### src/rtl/ram_param_pkg.sv
// Shared types and default sizes for the ram_param block.
package ram_param_pkg;

    // Default geometry: 32-bit words, 32 locations.
    localparam int unsigned DefDataW = 32;
    localparam int unsigned DefAddrW = 5;

    // Clear sequencer states: CLEAR zeroes the array after reset, IDLE serves accesses.
    typedef enum logic {
        StClear = 1'b0,
        StIdle  = 1'b1
    } ram_state_e;

endpackage

### src/rtl/ram_param_clr.sv
// Clear sequencer for ram_param: after reset, walks every address once and
// strobes a zero write into each, holding busy high for exactly 2**ADDR_W cycles.
module ram_param_clr
    import ram_param_pkg::*;
#(
    parameter int unsigned ADDR_W = DefAddrW
) (
    input  logic              clk,
    input  logic              rst,
    output logic              busy,
    output logic [ADDR_W-1:0] clr_addr,
    output logic              clr_we
);

    ram_state_e        state_q, state_d;
    logic [ADDR_W-1:0] cnt_q, cnt_d;

    // State and counter registers; reset restarts the clear from address 0.
    always_ff @(posedge clk) begin
        if (rst) begin
            state_q <= StClear;
            cnt_q   <= '0;
        end else begin
            state_q <= state_d;
            cnt_q   <= cnt_d;
        end
    end

    // Next state: advance the counter while clearing, leave after the last address.
    always_comb begin
        state_d = state_q;
        cnt_d   = cnt_q;
        unique case (state_q)
            StClear: begin
                cnt_d = cnt_q + ADDR_W'(1);
                if (cnt_q == {ADDR_W{1'b1}}) begin
                    state_d = StIdle;
                end
            end
            StIdle: begin
                cnt_d = '0;
            end
        endcase
    end

    // Outputs: the zero-write strobe is active for every CLEAR cycle.
    always_comb begin
        busy     = (state_q == StClear);
        clr_we   = (state_q == StClear);
        clr_addr = cnt_q;
    end

endmodule

### src/rtl/ram_param.sv
// Single-port byte-writable RAM with registered read (latency 1) and a
// self-clear sequence after reset.
// Optional macro RAM_PARAM_BYPASS_EN adds a write-first, byte-accurate bypass
// for a read that follows a write to the same address on the previous cycle.
module ram_param
    import ram_param_pkg::*;
#(
    parameter int unsigned DATA_W = DefDataW,
    parameter int unsigned ADDR_W = DefAddrW
) (
    input  logic                clk,
    input  logic                rst,
    input  logic                ena,
    input  logic                wena,
    input  logic [DATA_W/8-1:0] be,
    input  logic [ADDR_W-1:0]   addr,
    input  logic [DATA_W-1:0]   wdata,
    output logic [DATA_W-1:0]   rdata,
    output logic                rvalid,
    output logic                busy
);

    localparam int unsigned NumBytes = DATA_W / 8;
    localparam int unsigned Depth    = 2 ** ADDR_W;

    logic [DATA_W-1:0] mem_q [Depth];

    logic              clr_busy;
    logic              clr_we;
    logic [ADDR_W-1:0] clr_addr;

    logic              wr_req;
    logic              rd_req;
    logic [DATA_W-1:0] rd_word;

    logic [DATA_W-1:0] rdata_q, rdata_d;
    logic              rvalid_q, rvalid_d;

    ram_param_clr #(
        .ADDR_W (ADDR_W)
    ) u_clr (
        .clk      (clk),
        .rst      (rst),
        .busy     (clr_busy),
        .clr_addr (clr_addr),
        .clr_we   (clr_we)
    );

    // Requests are only honoured in IDLE and never on a reset edge.
    always_comb begin
        wr_req = ena & wena & ~clr_busy & ~rst;
        rd_req = ena & ~wena & ~clr_busy & ~rst;
    end

    // Storage: zero writes from the sequencer, otherwise byte-masked user writes.
    always_ff @(posedge clk) begin
        if (clr_we) begin
            mem_q[clr_addr] <= '0;
        end else if (wr_req) begin
            for (int unsigned i = 0; i < NumBytes; i++) begin
                if (be[i]) begin
                    mem_q[addr][8*i +: 8] <= wdata[8*i +: 8];
                end
            end
        end
    end

`ifdef RAM_PARAM_BYPASS_EN
    logic                wr_hit_q;
    logic [ADDR_W-1:0]   wr_addr_q;
    logic [NumBytes-1:0] wr_be_q;
    logic [DATA_W-1:0]   wr_data_q;

    // Remember the previous cycle's write so a following read can take its bytes.
    always_ff @(posedge clk) begin
        if (rst) begin
            wr_hit_q  <= 1'b0;
            wr_addr_q <= '0;
            wr_be_q   <= '0;
            wr_data_q <= '0;
        end else begin
            wr_hit_q  <= wr_req;
            wr_addr_q <= addr;
            wr_be_q   <= be;
            wr_data_q <= wdata;
        end
    end

    // Read word: array contents with freshly written bytes merged over them.
    always_comb begin
        rd_word = mem_q[addr];
        if (wr_hit_q && (wr_addr_q == addr)) begin
            for (int unsigned i = 0; i < NumBytes; i++) begin
                if (wr_be_q[i]) begin
                    rd_word[8*i +: 8] = wr_data_q[8*i +: 8];
                end
            end
        end
    end
`else
    // Read word: plain array contents at the read edge.
    always_comb begin
        rd_word = mem_q[addr];
    end
`endif

    // Read register next state: capture on a read, otherwise hold.
    always_comb begin
        rvalid_d = rd_req;
        rdata_d  = rd_req ? rd_word : rdata_q;
    end

    // Read register; reset drops any read issued on the same edge.
    always_ff @(posedge clk) begin
        if (rst) begin
            rdata_q  <= '0;
            rvalid_q <= 1'b0;
        end else begin
            rdata_q  <= rdata_d;
            rvalid_q <= rvalid_d;
        end
    end

    assign rdata  = rdata_q;
    assign rvalid = rvalid_q;
    assign busy   = clr_busy;

endmodule

### config.mk
export PLATFORM = asap7
export DESIGN_NAME = ram_param
export DESIGN_NICKNAME = d
export VERILOG_FILES = /design/src/rtl/ram_param_pkg.sv /design/src/rtl/ram_param_clr.sv /design/src/rtl/ram_param.sv
export SDC_FILE = /design/constraint.sdc
export NUM_CORES = 1
export LEC_CHECK = 0
export ABC_CLOCK_PERIOD_IN_PS = 880
export BUFFER_PORTS_ARGS = -buffer_cell BUFx4_ASAP7_75t_R
export CORE_ASPECT_RATIO = 0.5
export CORE_UTILIZATION = 60
export CORNER = TC
export DETAILED_ROUTE_END_ITERATION = 10
export GPL_TIMING_DRIVEN = 0
export PLACE_DENSITY_LB_ADDON = 0.15
export SLEW_MARGIN = 20
export SYNTH_ARGS = -nofsm -noshare
export SYNTH_HDL_FRONTEND = slang
export SYNTH_SLANG_ARGS = --single-unit
### constraint.sdc
# times in ps, capacitances in fF
create_clock -name clk -period 880 [get_ports clk]
set_input_delay 88 -clock clk [delete_from_list [all_inputs] [get_ports clk]]
set_output_delay 88 -clock clk [all_outputs]
set_load 1 [all_outputs]
[Word-level counts from Yosys, hierarchy flattened]
Memory sizes are Yosys's and may differ from the RTL's. A register that Yosys moved wholly into a read port is not among the register bits.
Cells that the tools add are included.
Storage, ports and cells
  memories: 1
  bits in writable memories: 1024
  register bits after elaboration: 7
  output and inout bits: 34
Operators by class
  multiplexer cells: 23
  $add $sub $neg: 1
  reductions and logical operators: 1
  eq/ne operators: 1
  bitwise logic cells: 9
Memory list
  mem_q: words 32, width 32, read ports 1, clocked after Yosys merged registers in 1, write ports 1, RTL line ram_param.sv:26  | logic [DATA_W-1:0] mem_q [Depth];
Operator list (count)
  32-bit two-way mux: 1
  32-bit OR reduction: 1
  1-bit two-way mux: 19
  5-bit one-hot mux with 2 select lines: 1
  1-bit bitwise AND: 6
  5-bit by 1-bit adder with 5-bit output, second input constant: 1
  5-bit equality test, second input constant: 1
  5-bit two-way mux: 1
  4-bit two-way mux: 1
  1-bit inverter: 3

[Logic depth before layout (Yosys ltp)]
Gate-level depths: netlist (run 1).
  depth after elaboration: 8
  depth in mapped cells: 9
  gate-level depth less buffers: 6

[Hierarchy]
Synthesis (run 1) repeated with hierarchy kept, for this count alone.
Second synthesis, totals
  cells, all modules: 5757
  area total of the unflattened synthesis: 738.069 um^2
Modules (own cells, without submodules)
  ram_param: seq. area each 308.221 um^2, cells an instance 5730, instances 1, area an instance 734.628 um^2
  ram_param_clr: seq. area each 1.750 um^2, cells an instance 27, instances 1, area an instance 3.441 um^2

[Worst setup path after synthesis (run 1)]
Ideal clock, no wire load.
  path type: input port to flip-flop
  start: in be[3]
  end: mem mem_q[28][1] in the netlist's numbering
  slack: 483.1 ps
  arrival: 375.6 ps
  setup time: 21.3 ps
  stages on the path: 9
  path buffers: 3
  required time: 858.7 ps
  cells stage by stage: OR4x1 AND5x2 BUFx3 OR4x1 OA21x2 BUFx2 BUFx2 OR3x1 OAI21x1
On the way
  cells in the longest elaborated chain, start to end: 6
  elaborated cells between the ends (all ways): 8
  those cells by class: 7 x mux; 1 x reduce/logical
Ends and longest elaborated chain
  start, declared: RTL line ram_param.sv:15  | input logic [DATA_W/8-1:0] be,
  1-bit two-way mux (*): RTL line ram_param.sv:61  | if (be[i]) begin
  1-bit two-way mux (*): RTL line ram_param.sv:59  | end else if (wr_req) begin
  1-bit two-way mux (*): RTL line ram_param.sv:57  | if (clr_we) begin
  1-bit two-way mux (not written as such) (*): RTL line ram_param.sv:62  | mem_q[addr][8*i +: 8] <= wdata[8*i +: 8];
  32-bit OR reduction (no source line) (*)
  32-bit two-way mux (no source line), or another cell as far along
  end, declared: RTL line ram_param.sv:26
Mark *: on every way between the ends. The rest lies on a longest branch, timed or not.

[Worst setup path in the final report (run 1)]
  start: reg u_clr.state_q
  end: mem mem_q[9][15] in the netlist's numbering
On the way
  cells in the longest elaborated chain, start to end: 7
  elaborated cells between the ends (all ways): 19
  those cells by class: 16 x mux; 2 x bitwise; 1 x reduce/logical
Ends and longest elaborated chain
  start, declared: RTL line ram_param_clr.sv:15  | ram_state_e state_q, state_d;
  start signal, assigned: RTL line ram_param_clr.sv:21  | state_q <= StClear;
  start signal, assigned: RTL line ram_param_clr.sv:24  | state_q <= state_d;
  1-bit bitwise AND (2 in series): RTL line ram_param.sv:51  | wr_req = ena & wena & ~clr_busy & ~rst;
  1-bit two-way mux: RTL line ram_param.sv:59
  1-bit two-way mux: RTL line ram_param.sv:57
  1-bit two-way mux (not written as such): RTL line ram_param.sv:62
  32-bit OR reduction (no source line)
  32-bit two-way mux (no source line), or another cell as far along
Parallel ways exist; a longest one is shown, timed or not.

==> summary.md, run 1 <==
| Metric | Value |
|---|---|
| Post-synth top flop | DFFHQNx1 |
| Data required, critical path | 956 ps |
| CP Max Fanout | 10 |
| Sequential cell area fraction in the yosys report | 41.8% |
| Slew HR | 44.7% |
| First-pass GRT wire length | 37.5 mm |
| Commonest cells after routing, fill and taps aside | 1063 x DFFHQNx1, 650 x NAND2x1, 540 x INVx1 |
| DIE HEIGHT | 26.8 microns |
| Skew-Pair Late Insertion Delay | 98 ps |
| Worst vdd ir | 2150 uV |
| Area contributors post-synth | DFFHQNx1 42%, OA211x2 7.8%, NAND2x1 7.7%, OAI21x1 7.1%, OR3x1 5.6% |
| Via count | 63300 |
| Placer Congestion | 0.754 |
| Clock Path Buffers | 3 |
| DRT Pass-1 Iters | 6 |
| Placed insts | 6070 |
| Die X | 51.7 microns |
| Pwr dens | 4070 nW/um^2 |
| Fin crit share | 52.5% |
| Starting Density | 60.8% |
| Endpoint class of the critical path | flop |
| Drt initial violations | 2202 |
| Core area | 1220 sq um |
| Final hold slack | 18.2 ps |
| Worst setup SP type | flop |
| Number of library cell types mapped by synthesis | 31 |
| DP Worst Slack | 364 ps |
| ANT cells | 0 |
| Max-cap viol count | 0 |
| Number of placement rows | 91 |
| Setup violators final | 0 |
| DRC viols | 0 |
| Detailed Place HPWL | 22.6 mm |
| Synth area leader | DFFHQNx1 |
| Area fraction of the dominant cell type after synthesis | 41.8% |
| Critical path type | flop to flop |
| Largest net degree at the start of global routing | 28 |
| Drt wl/cell | 4.69 microns |
| Sinks on Clock Net | 1063 |
| Unrepaired setup endpoints after global routing | no |
| Hold crit path type | input pin to flop |
| CTS root buf | BUFx16f |
| Setup TNS Final | 0 ps |
| Final Hold Fails | 0 |
| Synth Register Bits | 1063 |
| Slew @ Worst Pin | 177 ps |
| Post-Synthesis Net Count | 5843 |
| Final #Nets | 5938 |
| Post-CTS setup buffer count | 0 |
| Hold_buf cts | 0 |
| Share of cells above drive strength 1 | 21.5% |
| Area Overhead vs Synth | 5.06% |
| Clk pin slew, worst setup/hold paths | 17 ps |
| Number of synthesis warnings | 1 |
| # resized after CTS | 0 |
| Vias in the first global route | 50200 |
| Worst EP arrival | 538 ps |
| Achievable frequency | 2160 MHz |
| Static leakage | 761 nW |
| Cells after Synth | 5798 |
| Outcome | finished, final reports clean |
| CTS tree | built |
| Slew Limit Fails | 0 |
| # port buffers | 44 |
| I/O pins | 79 |
| H-tree level count | 2 |
| Asr flop ratio synth | 0% |
| Die area | 1390 sq um |
| Final Core Density | 63.8% |
| Final Non-Filler Cells | 6157 |
| R2R depth | 9 |
| Total track usage | 23.7% |
| Total Wirelength | 28.9 mm |
| Hold path cells | 2 |
| Post-Syn Area | 741 sq um |
| Syn Area/Cell | 0.128 sq um |
| Post-DR vias/cell | 10.3 |
| Min Tclk post-route | 462 ps |
| Clock skew | 11.8 ps |
| Final ANT Viol Nets | 0 |
| Final worst setup slack | 418 ps |
| Cts bufs inserted | 49 |
| Final global-route overflow total | 0 |
| Commonest non-fill, non-tap cell in the layout | DFFHQNx1 |
-- cells in the mapped netlist, types with 2 or more instances --
cell type  count
NAND2x1      650
NAND3x1       12
BUFx2        532
OA211x2      498
OA22x2        26
AO21x1       323
OR4x1         68
NOR2x1        66
INVx1        540
OR2x2         10
BUFx3         28
AOI211x1       2
AND4x1       269
AND3x1       326
NAND2x2        2
OAI21x1      451
DFFHQNx1    1063
AND2x2        32
AOI21x1      316
OA21x2         5
OR3x1        478
AO33x2         8
AO32x1        30
OR5x1         56
-- power breakdown --
group,total (mW),internal (mW),switching [mW]
registers,1.66,1.58,0.0783
clock network,1.16,0.645,0.512
logic,0.355,0.139,0.216
-- critical path: stages (launching register included) --
cell	delay, ps
DFFHQNx1	66
INVx1	26
AND5x2	49
BUFx3	39
BUFx3	40
BUFx3	45
NAND2x1	44
BUFx2	58
AND3x1	35
AOI21x1	13
-- flip-flops by register name, indices dropped and copies added, names as in the netlist --
name / cells
rdata: 32
mem_q: 1024
u_clr.state_q: 1
rvalid: 1
u_clr.clr_addr: 5
-- metal layers --
| metal | vias to the layer above | wire length [microns] | track usage, % |
|---|---|---|---|
| M1 | 20500 | - | - |
| M4 | 1305 | 7980 | 23.9 |
| M2 | 33200 | 7990 | 49.1 |
| M7 | - | 1 | 0 |
| M6 | 4 | 724 | 3.90 |
| M5 | 326 | 1010 | 4.57 |
| M3 | 8081 | 11200 | 38.9 |
-- kinds of logic after synthesis --
| kind of cell | share of synthesized area, % |
|---|---|
| AOI/OAI and AO/OA | 25.0 |
| buffers and inverters | 8.77 |
| DFF | 41.8 |
| and+or+nand+nor | 24.3 |
-- layout make-up --
type | count | area [sq um]
fillers | 6394 | 441
multi-input cells | 3634 | 366
flip-flops and latches | 1063 | 310
plain buffers | 561 | 41.4
clock buffers | 74 | 25.3
inverters | 540 | 23.6
well taps | 228 | 6.65
repair buffers | 44 | 4.49
clock inverters | 13 | 1.06
-- path summary, 6_finish.rpt --
path / start / to / slack (ps)
max reg2reg: u_clr.state_q / mem_q[9][15] / 418
max: u_clr.state_q / mem_q[9][15] / 418
min reg2reg: mem_q[24][27] / mem_q[24][27] / 51
min: rst / u_clr.state_q / 18
-- per-stage QoR --
step / total power, mW / cell area [sq um]
2_1_floorplan: 1.95 / 741
5_1_grt: 3.19 / 778
3_5_place_dp: 2.05 / 752
6_report: 3.17 / 778
4_1_cts: 3.13 / 778
3_3_place_gp: 2.04 / 752
(Power assumes the default switching activity.)
==> run 2: changes to the inputs <==
- ABC_CLOCK_PERIOD_IN_PS: 880 -> 460
- clock period: 880 -> 460 ps (I/O delays scaled with it)
==> run 2 against run 1 <==
  * The run now ends with negative setup slack unresolved
  * Worst setup slack got worse by 420 ps
  * Flip-flop and latch count is the same
  * Sequential power up 91%
  * Non-clock buffer count increased by 35
  * Final area increased by 0.33%
  * Register-to-register slack worse by 420 ps
  * Clock-buffer cell count stayed put
  * Via count up 0.39%
  * Final cell count up 0.57%
  * Power up 91%
==> summary.md, run 2 (same netlist as run 1, synthesis figures left out) <==
| Metric | Value |
|---|---|
| Worst path max stage delay | 66 ps (about the same) |
| Number of placement rows | 91 (unchanged) |
| Failing checks | negative setup slack |
| Drt wl/cell | 4.67 microns (-0.47%) |
| Via count | 63600 (+0.39%) |
| Core area | 1220 sq um (unchanged) |
| Critical path type | flop to flop |
| First-pass GRT wire length | 37.6 mm (+0.11%) |
| Sinks on Clock Net | 1063 (unchanged) |
| Worst setup SP type | flop |
| Slew Limit Fails | 0 (unchanged) |
| Final worst setup slack | -0.428 ps (-418 ps) |
| CTS root buf | BUFx16f |
| Clock share of power | 36.4% (about the same) |
| Max reg flops | 1024 (unchanged) |
| Final hold slack | 12.6 ps (-5.62 ps) |
| Static leakage | 763 nW (+0.32%) |
| Post-CTS setup buffer count | 0 (unchanged) |
| Endpoint class of the critical path | flop |
| Fin crit share | 100% (+48 points) |
| Commonest non-fill, non-tap cell in the layout | DFFHQNx1 |
| Hold wc startpoint | wdata[18] |
| DIE HEIGHT | 26.8 microns (unchanged) |
| Total track usage | 23.7% (about the same) |
| Post-DR vias/cell | 10.3 (-0.17%) |
| Detailed Place HPWL | 22.6 mm (unchanged) |
| Pwr dens | 7770 nW/um^2 (+91%) |
| Share of cells above drive strength 1 | 22.0% (+0.46 points) |
| DRC viols | 0 (unchanged) |
| Outcome | finished, violations left |
| Combinational power share | 11.3% (about the same) |
| Min Tclk post-route | 460 ps (-1.63 ps) |
| Achievable frequency | 2170 MHz (+0.35%) |
| # port buffers | 44 (unchanged) |
| Net Sw Frac | 25.4% (about the same) |
| Top reg by flops | mem_q |
| NetSw | 1.54 mW (+91%) |
| Slew @ Worst Pin | 174 ps (-2.33 ps) |
| Final ANT Viol Nets | 0 (unchanged) |
| CP dominant cell by count | BUFx3 |
| Slew HR | 45.5% (+0.73 points) |
| Drt initial violations | 2113 (-4.0%) |
| # resized after CTS | 0 (unchanged) |
| CP Max Fanout | 10 (unchanged) |
| Power Internal | 4.52 mW (+91%) |
| Max-cap viol count | 0 (unchanged) |
| Vias in the first global route | 50400 (+0.35%) |
| Starting Density | 60.8% (unchanged) |
| Commonest cells after routing, fill and taps aside | 1063 x DFFHQNx1, 650 x NAND2x1, 573 x BUFx2 |
| Setup violators final | 3 (+3) |
| CP Cell Sequence | INVx1, AND5x2, BUFx3, BUFx3, BUFx3, NAND2x1, BUFx2, OR3x1, OAI21x1 |
| Cts bufs inserted | 49 (unchanged) |
| Data required, critical path | 536 ps (-420 ps) |
| Clock Path Buffers | 3 (unchanged) |
| I/O pins | 79 (unchanged) |
| DP Area | 752 sq um (unchanged) |
| Die X | 51.7 microns (unchanged) |
| Skew-Pair Late Insertion Delay | 99 ps (about the same) |
| Worst vdd ir | 4120 uV (+92%) |
| Final Hold Fails | 0 (unchanged) |
| Placer Congestion | 0.754 (unchanged) |
| CTS tree | built |
| Worst EP arrival | 536 ps (-2 ps) |
| Crit path from | u_clr.state_q |
| Fin area | 781 sq um (+0.33%) |
| R2r startpoint | u_clr.state_q |
| Final #Nets | 5973 (+0.59%) |
| Die area | 1390 sq um (unchanged) |
| Total Wirelength | 28.9 mm (about the same) |
| Sequential share of power | 52.3% (about the same) |
| Max stage delay cell, worst path | DFFHQNx1 |
| ANT cells | 0 (unchanged) |
| Hold crit path type | input pin to flop |
| Area Overhead vs Synth | 5.41% |
| DRT Pass-1 Iters | 5 (-1) |
| DP Worst Slack | -13.5 ps (-378 ps) |
| Unrepaired setup endpoints after global routing | no |
| Largest net degree at the start of global routing | 28 (unchanged) |
| Setup TNS Final | -1.15 ps (-1.15 ps) |
| H-tree level count | 2 (unchanged) |
| Clk pin slew, worst setup/hold paths | 21 ps (+3 ps) |
| Final global-route overflow total | 0 (unchanged) |
| Clock skew | 13.3 ps (+1.52 ps) |
| # fillers | 6390 (-0.063%) |
-- run 2: changes by cell type in the layout (fill, tap and decap cells not counted), sizes merged --
cell,before,now
BUF,679,714
-- run 2: per-stage QoR --
stage | cells | util (%) | power [mW]
finish | 6192 | 64.0 | 6.07
global route | 6192 | 64.0 | 6.10
CTS | 6192 | 64.0 | 5.99
detailed placement | 6070 | 61.7 | 3.91
global placement | 6070 | 61.7 | 3.90
floorplan | 5798 | - | 3.74
-- run 2: power groups by stage --
stage | Clock, mW | Sequential, mW | Combinational [mW]
3_5_place_dp | 0 | 3.27 | 0.642
5_1_grt | 2.24 | 3.18 | 0.681
3_3_place_gp | 0 | 3.27 | 0.634
6_report | 2.21 | 3.17 | 0.685
2_1_floorplan | 0 | 3.26 | 0.480
4_1_cts | 2.17 | 3.18 | 0.649
-- run 2: routing by layer --
layer	vias up	global-route usage (%)	part of all wire [%]	wire length (microns)
M5	342	4.54	3.5	1010
M1	20500	-	-	-
M7	-	0	0.035	10
M3	8038	39.0	39	11200
M2	33300	49.1	28	8000
M6	8	3.90	2.5	723
M4	1350	24.0	28	7960
-- run 2: area by class of cell --
cell class	instances	area (sq um)	area share, %
Buffer	561	41.4	5.30
Multi-Input combinational cell	3634	366	46.9
Clock buffer	74	25.3	3.24
Inverter	540	23.6	3.02
Sequential cell	1063	310	39.7
Tap cell	228	6.65	0.851
Clock inverter	13	1.06	0.136
Timing Repair Buffer	79	7.04	0.902
-- run 2: path summary, 6_finish.rpt --
| kind | slack [ps] | end | depth (start not counted) |
|---|---|---|---|
| hold / removal | 13 | mem_q[18][18] | 4 |
| setup reg to reg | -0.4 | mem_q[23][3] | 9 |
| hold reg to reg | 51 | mem_q[28][16] | 1 |
| setup / recovery | -0.4 | mem_q[23][3] | 9 |
-- run 2: worst max-delay path: cells and delay by family (launching register included) --
| kind | cells | cell delay, ps |
|---|---|---|
| AOI/OAI and AO/OA | 1 | 9 |
| and+or+nand+nor | 3 | 136 |
| buffers and inverters | 5 | 208 |
| DFF | 1 | 66 |
-- run 2: what timing repair did --
| item | in CTS | in global routing |
|---|---|---|
| endpoints found under the hold margin | 222 | 0 |
| hold buffers | 35 | 0 |
| endpoints found under the setup margin | 0 | 0 |
==> run 3: changes to the inputs <==
- ABC_CLOCK_PERIOD_IN_PS: 460 -> 400
- CORE_UTILIZATION: 60 -> 57
- clock period: 460 -> 400 ps (I/O delays scaled with it)
==> run 3 against run 2 <==
  * The flow still finishes with violations (negative setup slack)
  * Clock skew up 2.2 ps
  * Wire length increased by 1.9%
  * Clock power up 22%
  * Global-route usage is 0.61 points lower
  * Register-to-register slack got worse by 15 ps
  * Flip-flop and latch count is the same
==> summary.md, run 3 (same netlist as run 1, synthesis figures left out) <==
| Metric | Value |
|---|---|
| Placer Congestion | 0.735 (-2.5%) |
| Max stage delay cell, worst path | OA211x2 |
| Outcome | finished, violations left |
| DRC viols | 0 (unchanged) |
| Crit path buf inv count | 3 (-2) |
| Worst vdd ir | 4890 uV (+19%) |
| Final ANT Viol Nets | 0 (unchanged) |
| Die X | 53.0 microns (+2.5%) |
| Max-cap viol count | 0 (unchanged) |
| Skew-Pair Late Insertion Delay | 101 ps (+3 ps) |
| Vias in the first global route | 50500 (+0.20%) |
| Drt wl/cell | 4.70 microns (+0.83%) |
| CTS root buf | BUFx16f |
| Slew HR | 51.6% (+6.2 points) |
| Share of cells above drive strength 1 | 23.2% (+1.3 points) |
| Post-DR vias/cell | 10.2 (-0.61%) |
| Static leakage | 782 nW (+2.5%) |
| Seq. cell area | 310 sq um (unchanged) |
| Hold EP | mem_q[19][19] |
| Top reg by flops | mem_q |
| Clock skew | 15.5 ps (+2.20 ps) |
| Starting Density | 57.3% (-3.4 points) |
| Worst path max stage delay | 68 ps (+3 ps) |
| Setup TNS Final | -1615 ps (-1614 ps) |
| Die area | 1460 sq um (+5.0%) |
| Clock Path Buffers | 3 (unchanged) |
| Detailed Place HPWL | 22.9 mm (+1.4%) |
| Clk pin slew, worst setup/hold paths | 22 ps (about the same) |
| H-tree level count | 2 (unchanged) |
| Core area | 1290 sq um (+6.0%) |
| Via count | 63900 (+0.42%) |
| Slew @ Worst Pin | 155 ps (-19.7 ps) |
| DRT Pass-1 Iters | 5 (unchanged) |
| Cts bufs inserted | 50 (+2.0%) |
| M2 Routed Length | 8.37 mm (+4.6%) |
| Hold crit path type | input pin to flop |
| # fillers | 6701 (+4.9%) |
| Drt initial violations | 2003 (-5.2%) |
| Delay-heaviest family, CP | simple AND/OR/NAND/NOR gates |
| First-pass GRT wire length | 38.2 mm (+1.7%) |
| R2r startpoint | u_clr.state_q |
| Worst EP arrival | 493 ps (-43 ps) |
| Total track usage | 23.1% (-0.61 points) |
| Final #Nets | 5976 (+0.050%) |
| R2R Setup Slk | -15 ps (-15 ps) |
| I/O pins | 79 (unchanged) |
| Area Overhead vs Synth | 6.82% |
| Endpoint class of the critical path | flop |
| Setup violators final | 396 (+393) |
| Slew Limit Fails | 0 (unchanged) |
| Critical path type | flop to flop |
| DIE HEIGHT | 27.5 microns (+2.4%) |
| Final Hold Fails | 0 (unchanged) |
| R2R depth | 8 (-1) |
| Number of placement rows | 94 (+3.3%) |
| Final hold slack | 7.37 ps (-5.22 ps) |
| M4 WL post-DR | 8.04 mm (+1.1%) |
| CTS tree | built |
| Failing checks | negative setup slack |
| Largest net degree at the start of global routing | 29 (+3.6%) |
| CP Cell Sequence | INVx1, AND5x2, NAND2x1, OA211x2, BUFx2, BUFx2, AND3x1, AOI21x1 |
| Achievable frequency | 2410 MHz (+11%) |
| CP dominant cell by count | BUFx2 |
| Hold path cells | 4 (unchanged) |
| Sinks on Clock Net | 1063 (unchanged) |
| Pwr dens | 9000 nW/um^2 (+16%) |
| M3 WL | 11.5 mm (+2.8%) |
| Total Wirelength | 29.4 mm (+1.9%) |
| Data required, critical path | 478 ps (-58 ps) |
| Worst setup SP type | flop |
| Commonest cells after routing, fill and taps aside | 1063 x DFFHQNx1, 596 x NAND2x1, 540 x INVx1 |
| Unrepaired setup endpoints after global routing | yes |
| Multi-input gate area | 370 sq um (+1.0%) |
| Max reg flops | 1024 (unchanged) |
| Worst flop-to-flop path endpoint | mem_q[15][2] |
| Fin crit share | 104% (+3.7 points) |
| # port buffers | 44 (unchanged) |
| CP Max Fanout | 10 (unchanged) |
| Min Tclk post-route | 415 ps (-45.3 ps) |
| Final worst setup slack | -15.1 ps (-14.7 ps) |
| Hold wc startpoint | wdata[19] |
| ANT cells | 0 (unchanged) |
| Final global-route overflow total | 0 (unchanged) |
| Commonest non-fill, non-tap cell in the layout | DFFHQNx1 |
==> run 3: repair_timing <==
item | 4_1_cts | 5_1_grt
hold endpoints to repair | 247 | 0
hold buffers | 36 | 0
setup endpoints to repair | 773 | 546
setup buffers | 1 | 1
gates cloned | 0 | 0
resized for setup | 72 | 128
pin swaps | 0 | 5
==> run 3: report_power, final <==
part / internal, mW / switching, mW / leakage, nW
Sequential: 3.47 / 0.171 / 230
Combinational: 0.310 / 0.482 / 507
Clock: 1.53 / 1.15 / 45.0
==> run 3: area by class of cell <==
cell class                      count  share of cell area [%]
Clock inverter                     11                   0.122
Timing Repair Buffer               82                   0.928
Buffer                            560                    5.55
Inverter                          540                    2.98
Sequential cell                  1063                    39.2
Clock buffer                       82                    3.48
Tap cell                          284                    1.05
Multi-Input combinational cell   3634                    46.7
==> run 3: worst reg2reg max path, stage by stage (launching register included) <==
cell	delay [ps]
DFFHQNx1	60
INVx1	24
AND5x2	50
NAND2x1	49
OA211x2	69
BUFx2	42
BUFx2	53
AND3x1	34
AOI21x1	13
==> run 3: per-layer routing <==
layer	part of all wire, %	vias up	GRT usage, %
M7	0	-	0
M6	1.7	4	1.68
M5	3.4	307	4.39
M4	27	1247	23.6
M3	39	7865	38.3
M2	28	33900	48.6
M1	-	20500	-
==> run 3: through the flow <==
step           cells  setup slack [ps]  power [mW]  cell area, sq um  utilization [%]
2_1_floorplan   5798              50.4        4.30               741                -
3_3_place_gp    6126             -62.8        4.49               754             58.3
3_5_place_dp    6126             -64.6        4.51               754             58.3
4_1_cts         6256             -14.4        7.04               788             60.9
5_1_grt         6256             -4.84        7.16               791             61.2
6_report        6256             -15.1        7.12               791             61.2
==> run 3: worst max path at each step <==
stage | slack (ps) | endpoint | start | cells after the start
detailed placement | -65 | rdata[3] | addr[1] | 9
floorplan | 50 | mem_q[3][0] | u_clr.state_q | 7
global placement | -63 | rdata[3] | addr[1] | 9
finish | -15 | mem_q[15][2] | u_clr.state_q | 8
global route | -5 | mem_q[11][9] | u_clr.state_q | 8
CTS | -14 | mem_q[3][31] | u_clr.state_q | 7
